### src/rtl/serial_shift_unit_pkg.sv
// Shared types for the serial shifter: FSM states, shift modes and default widths.
// Build macro SERIAL_SHIFT_ROTATE_EN enables the rotate modes at the interface.
package serial_shift_unit_pkg;

  localparam int unsigned DefWidth   = 16;
  localparam int unsigned DefAmtBits = 4;

  typedef enum logic [1:0] {
    StIdle,
    StShift,
    StFinish
  } state_e;

  typedef enum logic [2:0] {
    ShLeft,
    ShRightLog,
    ShRightArith,
    ShRotLeft,
    ShRotRight
  } shift_mode_e;

  // Rotate overrides Arith; Arith only matters for right shifts.
  function automatic shift_mode_e mode_sel(input logic left, input logic arith,
                                           input logic rotate);
    shift_mode_e mode;
    if (rotate) begin
      mode = left ? ShRotLeft : ShRotRight;
    end else if (left) begin
      mode = ShLeft;
    end else begin
      mode = arith ? ShRightArith : ShRightLog;
    end
    return mode;
  endfunction

endpackage

### src/rtl/serial_shift_unit_if.sv
// Start/Done handshake bundle for the serial shifter.
// Build macro SERIAL_SHIFT_ROTATE_EN adds the rotate request bit.
interface serial_shift_unit_if
  import serial_shift_unit_pkg::*;
#(
  parameter int unsigned Width   = DefWidth,
  parameter int unsigned AmtBits = DefAmtBits
);

  logic               start;
  logic [Width-1:0]   din;
  logic [AmtBits-1:0] amount;
  logic               left;
  logic               arith;
`ifdef SERIAL_SHIFT_ROTATE_EN
  logic               rotate;
`endif
  logic               busy;
  logic               done;
  logic [Width-1:0]   dout;

  modport master (
    output start, din, amount, left, arith,
`ifdef SERIAL_SHIFT_ROTATE_EN
    output rotate,
`endif
    input  busy, done, dout
  );

  modport slave (
    input  start, din, amount, left, arith,
`ifdef SERIAL_SHIFT_ROTATE_EN
    input  rotate,
`endif
    output busy, done, dout
  );

endinterface

### src/rtl/serial_shift_unit_shift_step.sv
// Combinational single-bit shift/rotate step applied once per SHIFT cycle.
module serial_shift_unit_shift_step
  import serial_shift_unit_pkg::*;
#(
  parameter int unsigned Width = DefWidth
) (
  input  shift_mode_e      mode_i,
  input  logic [Width-1:0] data_i,
  output logic [Width-1:0] data_o
);

  always_comb begin
    data_o = data_i;
    unique case (mode_i)
      ShLeft:       data_o = {data_i[Width-2:0], 1'b0};
      ShRightLog:   data_o = {1'b0, data_i[Width-1:1]};
      ShRightArith: data_o = {data_i[Width-1], data_i[Width-1:1]};
      ShRotLeft:    data_o = {data_i[Width-2:0], data_i[Width-1]};
      ShRotRight:   data_o = {data_i[0], data_i[Width-1:1]};
      default:      data_o = data_i;
    endcase
  end

endmodule

### src/rtl/serial_shift_unit.sv
// Multi-cycle shifter, one bit per clock, for register-held amounts; Start/Done handshake.
// Build macro SERIAL_SHIFT_ROTATE_EN enables rotate requests through the interface.
module serial_shift_unit
  import serial_shift_unit_pkg::*;
#(
  parameter int unsigned Width   = DefWidth,
  parameter int unsigned AmtBits = DefAmtBits
) (
  input logic                clk_i,
  input logic                rst_ni,
  serial_shift_unit_if.slave bus_io
);

  state_e             state_q;
  shift_mode_e        mode_q;
  logic [AmtBits-1:0] count_q;
  logic [Width-1:0]   dout_q;
  logic [Width-1:0]   step_d;
  logic               busy_q;
  logic               done_q;
  logic               rotate_in;

`ifdef SERIAL_SHIFT_ROTATE_EN
  assign rotate_in = bus_io.rotate;
`else
  assign rotate_in = 1'b0;
`endif

  serial_shift_unit_shift_step #(
    .Width (Width)
  ) u_shift_step (
    .mode_i (mode_q),
    .data_i (dout_q),
    .data_o (step_d)
  );

  // Done is registered on leaving StFinish, so a new Start is also held off while done_q is up.
  always_ff @(posedge clk_i) begin
    if (!rst_ni) begin
      state_q <= StIdle;
      mode_q  <= ShLeft;
      count_q <= '0;
      dout_q  <= '0;
      busy_q  <= 1'b0;
      done_q  <= 1'b0;
    end else begin
      done_q <= 1'b0;
      unique case (state_q)
        StIdle: begin
          if (bus_io.start && !done_q) begin
            dout_q  <= bus_io.din;
            count_q <= bus_io.amount;
            mode_q  <= mode_sel(bus_io.left, bus_io.arith, rotate_in);
            if (bus_io.amount != '0) begin
              state_q <= StShift;
              busy_q  <= 1'b1;
            end else begin
              state_q <= StFinish;
            end
          end
        end
        StShift: begin
          dout_q  <= step_d;
          count_q <= count_q - AmtBits'(1);
          if (count_q == AmtBits'(1)) begin
            state_q <= StFinish;
            busy_q  <= 1'b0;
          end
        end
        StFinish: begin
          done_q  <= 1'b1;
          state_q <= StIdle;
        end
        default: state_q <= StIdle;
      endcase
    end
  end

  assign bus_io.busy = busy_q;
  assign bus_io.done = done_q;
  assign bus_io.dout = dout_q;

endmodule

### src/flat_wrapper.sv
// flat-port wrapper written by rule: the top's interface ports become plain ports
module serial_shift_unit_flat import serial_shift_unit_pkg::*;
#(
  parameter int unsigned Width   = DefWidth,
  parameter int unsigned AmtBits = DefAmtBits
)
  (clk_i, rst_ni, bus_io_start, bus_io_din, bus_io_amount, bus_io_left, bus_io_arith, bus_io_busy, bus_io_done, bus_io_dout);
  serial_shift_unit_if #(.Width(Width), .AmtBits(AmtBits)) bus_io_i ();
  input logic clk_i;
  input logic rst_ni;
  input wire logic [$bits(bus_io_i.start)-1:0] bus_io_start;
  input wire logic [$bits(bus_io_i.din)-1:0] bus_io_din;
  input wire logic [$bits(bus_io_i.amount)-1:0] bus_io_amount;
  input wire logic [$bits(bus_io_i.left)-1:0] bus_io_left;
  input wire logic [$bits(bus_io_i.arith)-1:0] bus_io_arith;
  output wire logic [$bits(bus_io_i.busy)-1:0] bus_io_busy;
  output wire logic [$bits(bus_io_i.done)-1:0] bus_io_done;
  output wire logic [$bits(bus_io_i.dout)-1:0] bus_io_dout;
  assign bus_io_i.start = bus_io_start;
  assign bus_io_i.din = bus_io_din;
  assign bus_io_i.amount = bus_io_amount;
  assign bus_io_i.left = bus_io_left;
  assign bus_io_i.arith = bus_io_arith;
  assign bus_io_busy = bus_io_i.busy;
  assign bus_io_done = bus_io_i.done;
  assign bus_io_dout = bus_io_i.dout;
  serial_shift_unit #(.Width(Width), .AmtBits(AmtBits)) u_core (.clk_i(clk_i), .rst_ni(rst_ni), .bus_io(bus_io_i));
endmodule
### config.mk
export PLATFORM = ihp-sg13g2
export DESIGN_NAME = serial_shift_unit_flat
export DESIGN_NICKNAME = d
export VERILOG_FILES = /design/src/rtl/serial_shift_unit_pkg.sv /design/src/rtl/serial_shift_unit_if.sv /design/src/rtl/serial_shift_unit_shift_step.sv /design/src/rtl/serial_shift_unit.sv /design/src/flat_wrapper.sv
export SDC_FILE = /design/constraint.sdc
export NUM_CORES = 1
export LEC_CHECK = 0
export BUFFER_PORTS_ARGS = -buffer_cell sg13g2_buf_2
export CORE_MARGIN = 25
export CORE_UTILIZATION = 59
export CTS_BUF_LIST = sg13g2_buf_4 sg13g2_buf_8
export CTS_CLUSTER_SIZE = 7
export DETAILED_ROUTE_END_ITERATION = 8
export GPL_TIMING_DRIVEN = 0
export PLACE_DENSITY = 0.95
export SYNTH_ARGS = -nofsm -noshare
export SYNTH_HDL_FRONTEND = slang
export SYNTH_SLANG_ARGS = --single-unit
### constraint.sdc
create_clock -name clk_i -period 1.85 [get_ports clk_i]
set_clock_uncertainty 0.1 [all_clocks]
set_input_delay 0.0925 -clock clk_i [delete_from_list [all_inputs] [get_ports clk_i]]
set_output_delay 0.0925 -clock clk_i [all_outputs]
set_load 0.1 [all_outputs]
## After elaboration in Yosys (flattened, before gate mapping)

Cells that the tools add are included.

- Flip-flop bits (word level): 27
- Output and inout port bits: 18
- Bits of input ports: 25
- Bits in latches: 0
- Logic and storage cells: 49
- RAM bits: 0
- Memories: 0
- ROM bits: 0

- Mux-type cells: 16
- Magnitude comparators: 0
- Equal/unequal tests: 13
- Reductions and logical operators: 12
- Div/mod/pow operators: 0
- $mul: 0
- $add $sub $neg: 1
- Bitwise gates (word level): 0
- Shift operators: 0

Operators by type and width:

| operator | number |
|---|---|
| case mux 16 bit (5 select lines) | 1 |
| case mux 16 bit (2 select lines) | 1 |
| 2-to-1 mux 16 bit | 1 |
| 2-to-1 mux 2 bit | 4 |
| case mux 4 bit (2 select lines) | 1 |
| AND reduction 4 bit | 2 |
| equality test 3 x 2 -> 1 bit (second input constant) | 2 |
| != test 2 x 1 -> 1 bit (second input constant) | 3 |
| != test 6 bit (second input constant) | 1 |
| AND reduction 2 bit | 3 |
| != test 5 bit (second input constant) | 1 |
| equality test 4 x 1 -> 1 bit (second input constant) | 1 |
| 2-to-1 mux 1 bit | 4 |
| 2-to-1 mux 4 bit | 1 |
| case mux 2 bit (2 select lines) | 1 |
| nonzero test 4 bit | 1 |
| subtractor 4 x 1 -> 4 bit (second input constant) | 1 |
| equality test 3 x 1 -> 1 bit (second input constant) | 1 |
| equality test 3 bit (second input constant) | 1 |
| zero test 3 bit | 1 |
| 2-to-1 mux 3 bit | 1 |
| AND reduction 3 bit | 1 |
| equality test 2 x 1 -> 1 bit (second input constant) | 1 |
| equality test 2 bit (second input constant) | 1 |
| 6 further kinds | 6 |

## Depth between registers and ports, before layout

- Word-level depth: 4
- Mapped depth: 5
- Mapped depth without buffers: 4

## Modules after synthesis

A second synthesis with hierarchy kept.

- Cells, all modules: 217
- Area, all modules: 3686.8 um^2

Modules (own cells, without submodules):

| module | cells an instance | area each (um^2) | seq. area each (um^2) | times used |
|---|---|---|---|---|
| serial_shift_unit | 153 | 2630.8 | 1273.7 | 1 |
| serial_shift_unit_shift_step | 64 | 1056.0 | 0.0 | 1 |

## Worst setup path after synthesis

No wires, ideal clock.

- Path type: register -> register
- From: reg u_core.done_q, in the netlist u_core.bus_io.done
- To: reg u_core.mode_q[0]
- Slack: 0.592 ns
- Cell stages (with the launch flop): 5
- Path buffers: 0
- Data arrival time: 1.040 ns
- Clock period less this slack: 1.258 ns
- Library setup time: 0.117 ns
- Data required time: 1.633 ns
- Path through: dfrbpq_1 nand2b_1 nor3_2 mux2_1 and2_1

- Cells in the longest elaborated chain, start to end: 3

RTL lines:

| element | line | text |
|---|---|---|
| start: declaration | serial_shift_unit.sv:20 | `logic done_q;` |
| start signal: assignment | serial_shift_unit.sv:45 | `done_q <= 1'b0;` |
| start signal: assignment | serial_shift_unit.sv:47 | `done_q <= 1'b0;` |
| start signal: assignment | serial_shift_unit.sv:71 | `done_q <= 1'b1;` |
| zero test 1 bit | serial_shift_unit.sv:50 | `if (bus_io.start && !done_q) begin` |
| logical AND 1 bit | serial_shift_unit.sv:50 |  |
| AND reduction 2 bit (no source line) | - |  |
| end signal: assignment | serial_shift_unit.sv:41 | `mode_q <= ShLeft;` |
| end signal: assignment | serial_shift_unit.sv:53 | `mode_q <= mode_sel(bus_io.left, bus_io.arith, rotate_in);` |
| end: declaration | serial_shift_unit.sv:15 | `shift_mode_e mode_q;` |

Every way passes these cells.
A chain may end at the register's enable or synchronous reset.

## Worst setup path in the final report

- From: reg u_core.mode_q[0]
- To: reg u_core.dout_q[14], in the netlist u_core.bus_io.dout[14]

- Cells in the longest elaborated chain, start to end: 3
- Elaborated cells on any way between the ends: 9
- Those cells by class: eq/ne: 5; mux: 2; reduce/logical: 2

RTL lines:

| element | line | text |
|---|---|---|
| equality test 3 bit (tied with other cells) | serial_shift_unit_shift_step.sv:14 | `unique case (mode_i)` |
| case mux 16 bit (5 select lines) or != test 6 bit (tied branches) | - |  |
| case mux 16 bit (2 select lines) or AND reduction 3 bit (tied branches) | - |  |
| end signal: assignment | serial_shift_unit.sv:51 | `dout_q <= bus_io.din;` |
| end signal: assignment | serial_shift_unit.sv:63 | `dout_q <= step_d;` |
| end: declaration | serial_shift_unit.sv:17 | `logic [Width-1:0] dout_q;` |

Parallel ways exist; a longest one is shown, timed or not.

==> results.py <==
metrics = {
    "grt": {
        "grt_overflow_total": 0,
        "grt_pass1_vias": 1446,
        "globalRouteTotalUtil": 0.0605,
        "antenna_found_initial": 0,
        "grt_pass1_wl_um": 9430,
        "grt_max_degree": 9,
    },
    "synth": {
        "yosysUniqueCellTypes": 28,
        "ys_dominant_reg_cell": "dfrbpq_1",
        "synth_compound_area_frac": 0.230,
        "yosysMostFrequentCell": "dfrbpq_1",
        "synth_area_um2": 2770,
        "synth.area.top_cells": "dfrbpq_1 46%, mux2_1 12%, o21ai_1 7.5%, a21oi_1 6.9%, a22oi_1 5.5%",
        "synth.largest_area_cell": "dfrbpq_1",
        "ys_seq_area_frac": 0.460,
        "synth_warnings": 1,
        "syn_inst": 163,
        "synthXorXnorAreaFrac": 0.0105,
        "synth.avg_cell_area_um2": 17.0,
        "yosys-top-cells-count": "26 x dfrbpq_1, 23 x o21ai_1, 21 x a21oi_1",
        "yosys.area_share.simple": 0.117,
        "muxShareOfSynthArea": 0.118,
        "yosysTopAreaCellShare": 0.460,
        "synth_comb_area_leader": "compound AO/OA/AOI/OAI gates",
        "ys_seq_elements": 26,
    },
    "sta": {
        "tns_ns": 0,
        "drv_fanout": 0,
        "rsz0062_at_grt": "false",
        "whs_ns": 0.0299,
        "finalHoldViolCount": 0,
        "fmax_ghz": 0.626,
        "period_share": 0.864,
        "worstMarginPinSlew_ns": 0.393,
        "slew_headroom": 0.843,
        "setup_viol": 0,
        "period_needed_ns": 1.60,
        "slew_viol_final": 0,
    },
    "cells_and_area": {
        "stdcell_area_um2": 3480,
        "drive_gt1_frac": 0.227,
        "nNetsFinal": 272,
        "multi_input_area_um2": 1320,
        "fillers": 182,
        "seqCellArea_um2": 1270,
        "diodes": 0,
        "syn2layout_area_growth_pct": 25.9,
    },
    "placement": {
        "port_buffers": 41,
        "gp_congestion": 0.509,
        "hpwl_um": 4870,
        "dpl-instance-area_um2": 3400,
    },
    "routing": {
        "wl_metal2_um": 3360,
        "ant_nets": 0,
        "metal4_length_um": 206,
        "wire_per_inst_um": 24.9,
        "num_vias": 1486,
        "first_iter_violations": 117,
        "via_per_inst": 6.02,
        "drc": 0,
        "drt_pre_antenna_iters": 4,
        "drt-total-wl_um": 6150,
        "wl_metal3_um": 2590,
        "top_layer_used": "Metal4",
    },
    "hold_path": {
        "hold_class": "in2reg",
    },
    "outcome": {
        "status": "complete, no violations",
    },
    "cts": {
        "root_buffer": "buf_4",
        "cts.sinks": 26,
        "cts_tree": "built",
        "cts_buffer_depth": 2,
        "cts_buffers": 5,
        "clk_latency_ns": 0.19,
        "cts.repair.resized": 0,
        "cts.clk_slew.worst_paths_ns": 0.05,
        "cts_max_level": 2,
        "post-cts-setup-buffers": 0,
        "hold_buffers": 0,
    },
    "setup_path": {
        "crit_type": "reg2reg",
        "worstSetupEndpointType": "register",
        "crit_path_max_fanout": 8,
        "start_kind": "register",
        "worst_ep_arrival_time_ns": 1.56,
        "critPathRequiredTime_ns": 1.82,
    },
    "pwr": {
        "vdd_drop_max_mv": 2.86,
        "p_per_area_nw_per_um2": 452,
        "total_power_mw": 1.57,
        "p_leak_nw": 75.9,
    },
    "die": {
        "die_h_um": 118,
        "initial_core_util": 0.636,
        "dieArea_um2": 14000,
        "ios": 43,
        "tapCellCount": 0,
        "die_x_um": 118,
        "fp-row-count": 17,
        "core-area_um2": 4350,
    },
    "job": {
        "drv_cap": 0,
    },
}
## worst paths after layout
| path | from | end | slack, ns | depth (start not counted) |
|---|---|---|---|---|
| setup / recovery | u_core.mode_q[0] | u_core.bus_io.dout[14] | 0.25 | 6 |
| hold / removal | bus_io_din[3] | u_core.bus_io.dout[3] | 0.03 | 3 |
| setup reg to reg | u_core.mode_q[0] | u_core.bus_io.dout[14] | 0.25 | 6 |
| hold reg to reg | u_core.bus_io.busy | u_core.bus_io.busy | 0.19 | 2 |
## kinds of logic (layout without fill, tap and decap cells)
| logic type | count (synthesis) | after routing |
|---|---|---|
| buf+inv | 17 | 76 |
| other cells | 1 | 26 |
| simple gates | 35 | 35 |
| flops | 26 | 26 |
| compound gates | 64 | 64 |
| xor+xnor | 2 | 2 |
| mux | 18 | 18 |
## flip-flops by register name (all words and copies together) (netlist names)
signal / flops
u_core.bus_io.dout: 16
u_core.count_q: 4
u_core.mode_q: 2
u_core.state_q: 2
u_core.bus_io.busy: 1
u_core.bus_io.done: 1
## power breakdown
| group | internal, mW | switching [mW] | total, mW |
|---|---|---|---|
| logic | 0.152 | 0.312 | 0.464 |
| clock network | 0.103 | 0.122 | 0.225 |
| registers | 0.842 | 0.0436 | 0.885 |
## routing by layer
layer / vias to the layer above / global-route usage
Metal5: - / 0
Metal4: 0 / 0
Metal3: 45 / 0.0911
Metal2: 683 / 0.159
Metal1: 758 / -
## area by class of cell
cell class                      instances  area share
Buffer                                 11      0.0380
Clock buffer                            5      0.0208
Clock inverter                          2     0.00312
Inverter                                6      0.0109
Multi-Input combinational cell        119       0.378
Sequential cell                        26       0.366
Tie cell                               26      0.0542
Timing Repair Buffer                   52       0.130
## through the flow
stage / util / cells / setup slack (ns)
final: 0.801 / 247 / 0.252
after global routing: 0.801 / 247 / 0.120
after CTS: 0.801 / 247 / 0.255
after detailed placement: 0.782 / 240 / 0.265
after global placement: 0.763 / 229 / 0.551
after floorplan: - / 188 / 0.592
## cell usage in the layout (no fill, tap or decap), types with 2 or more instances in the layout
| master | n |
|---|---|
| buf_8 | 2 |
| and2_1 | 5 |
| nor2b_1 | 6 |
| dfrbpq_1 | 26 |
| tiehi | 26 |
| buf_4 | 7 |
| nand3_1 | 4 |
| inv_1 | 7 |
| a22oi_1 | 14 |
| nor3_1 | 2 |
| o21ai_1 | 23 |
| a221oi_1 | 4 |
| a21oi_1 | 21 |
| nand2b_1 | 5 |
| nor2_1 | 8 |
| buf_1 | 15 |
| mux2_1 | 18 |
| buf_2 | 44 |
## worst max-delay path: stages (launching register included)
cell and delay (ns):
dfrbpq_1 0.26, xnor2_1 0.36, buf_8 0.17, buf_1 0.21
mux2_1 0.21, a22oi_1 0.07, a21oi_1 0.09
Power figures use the tool's default switching activity.
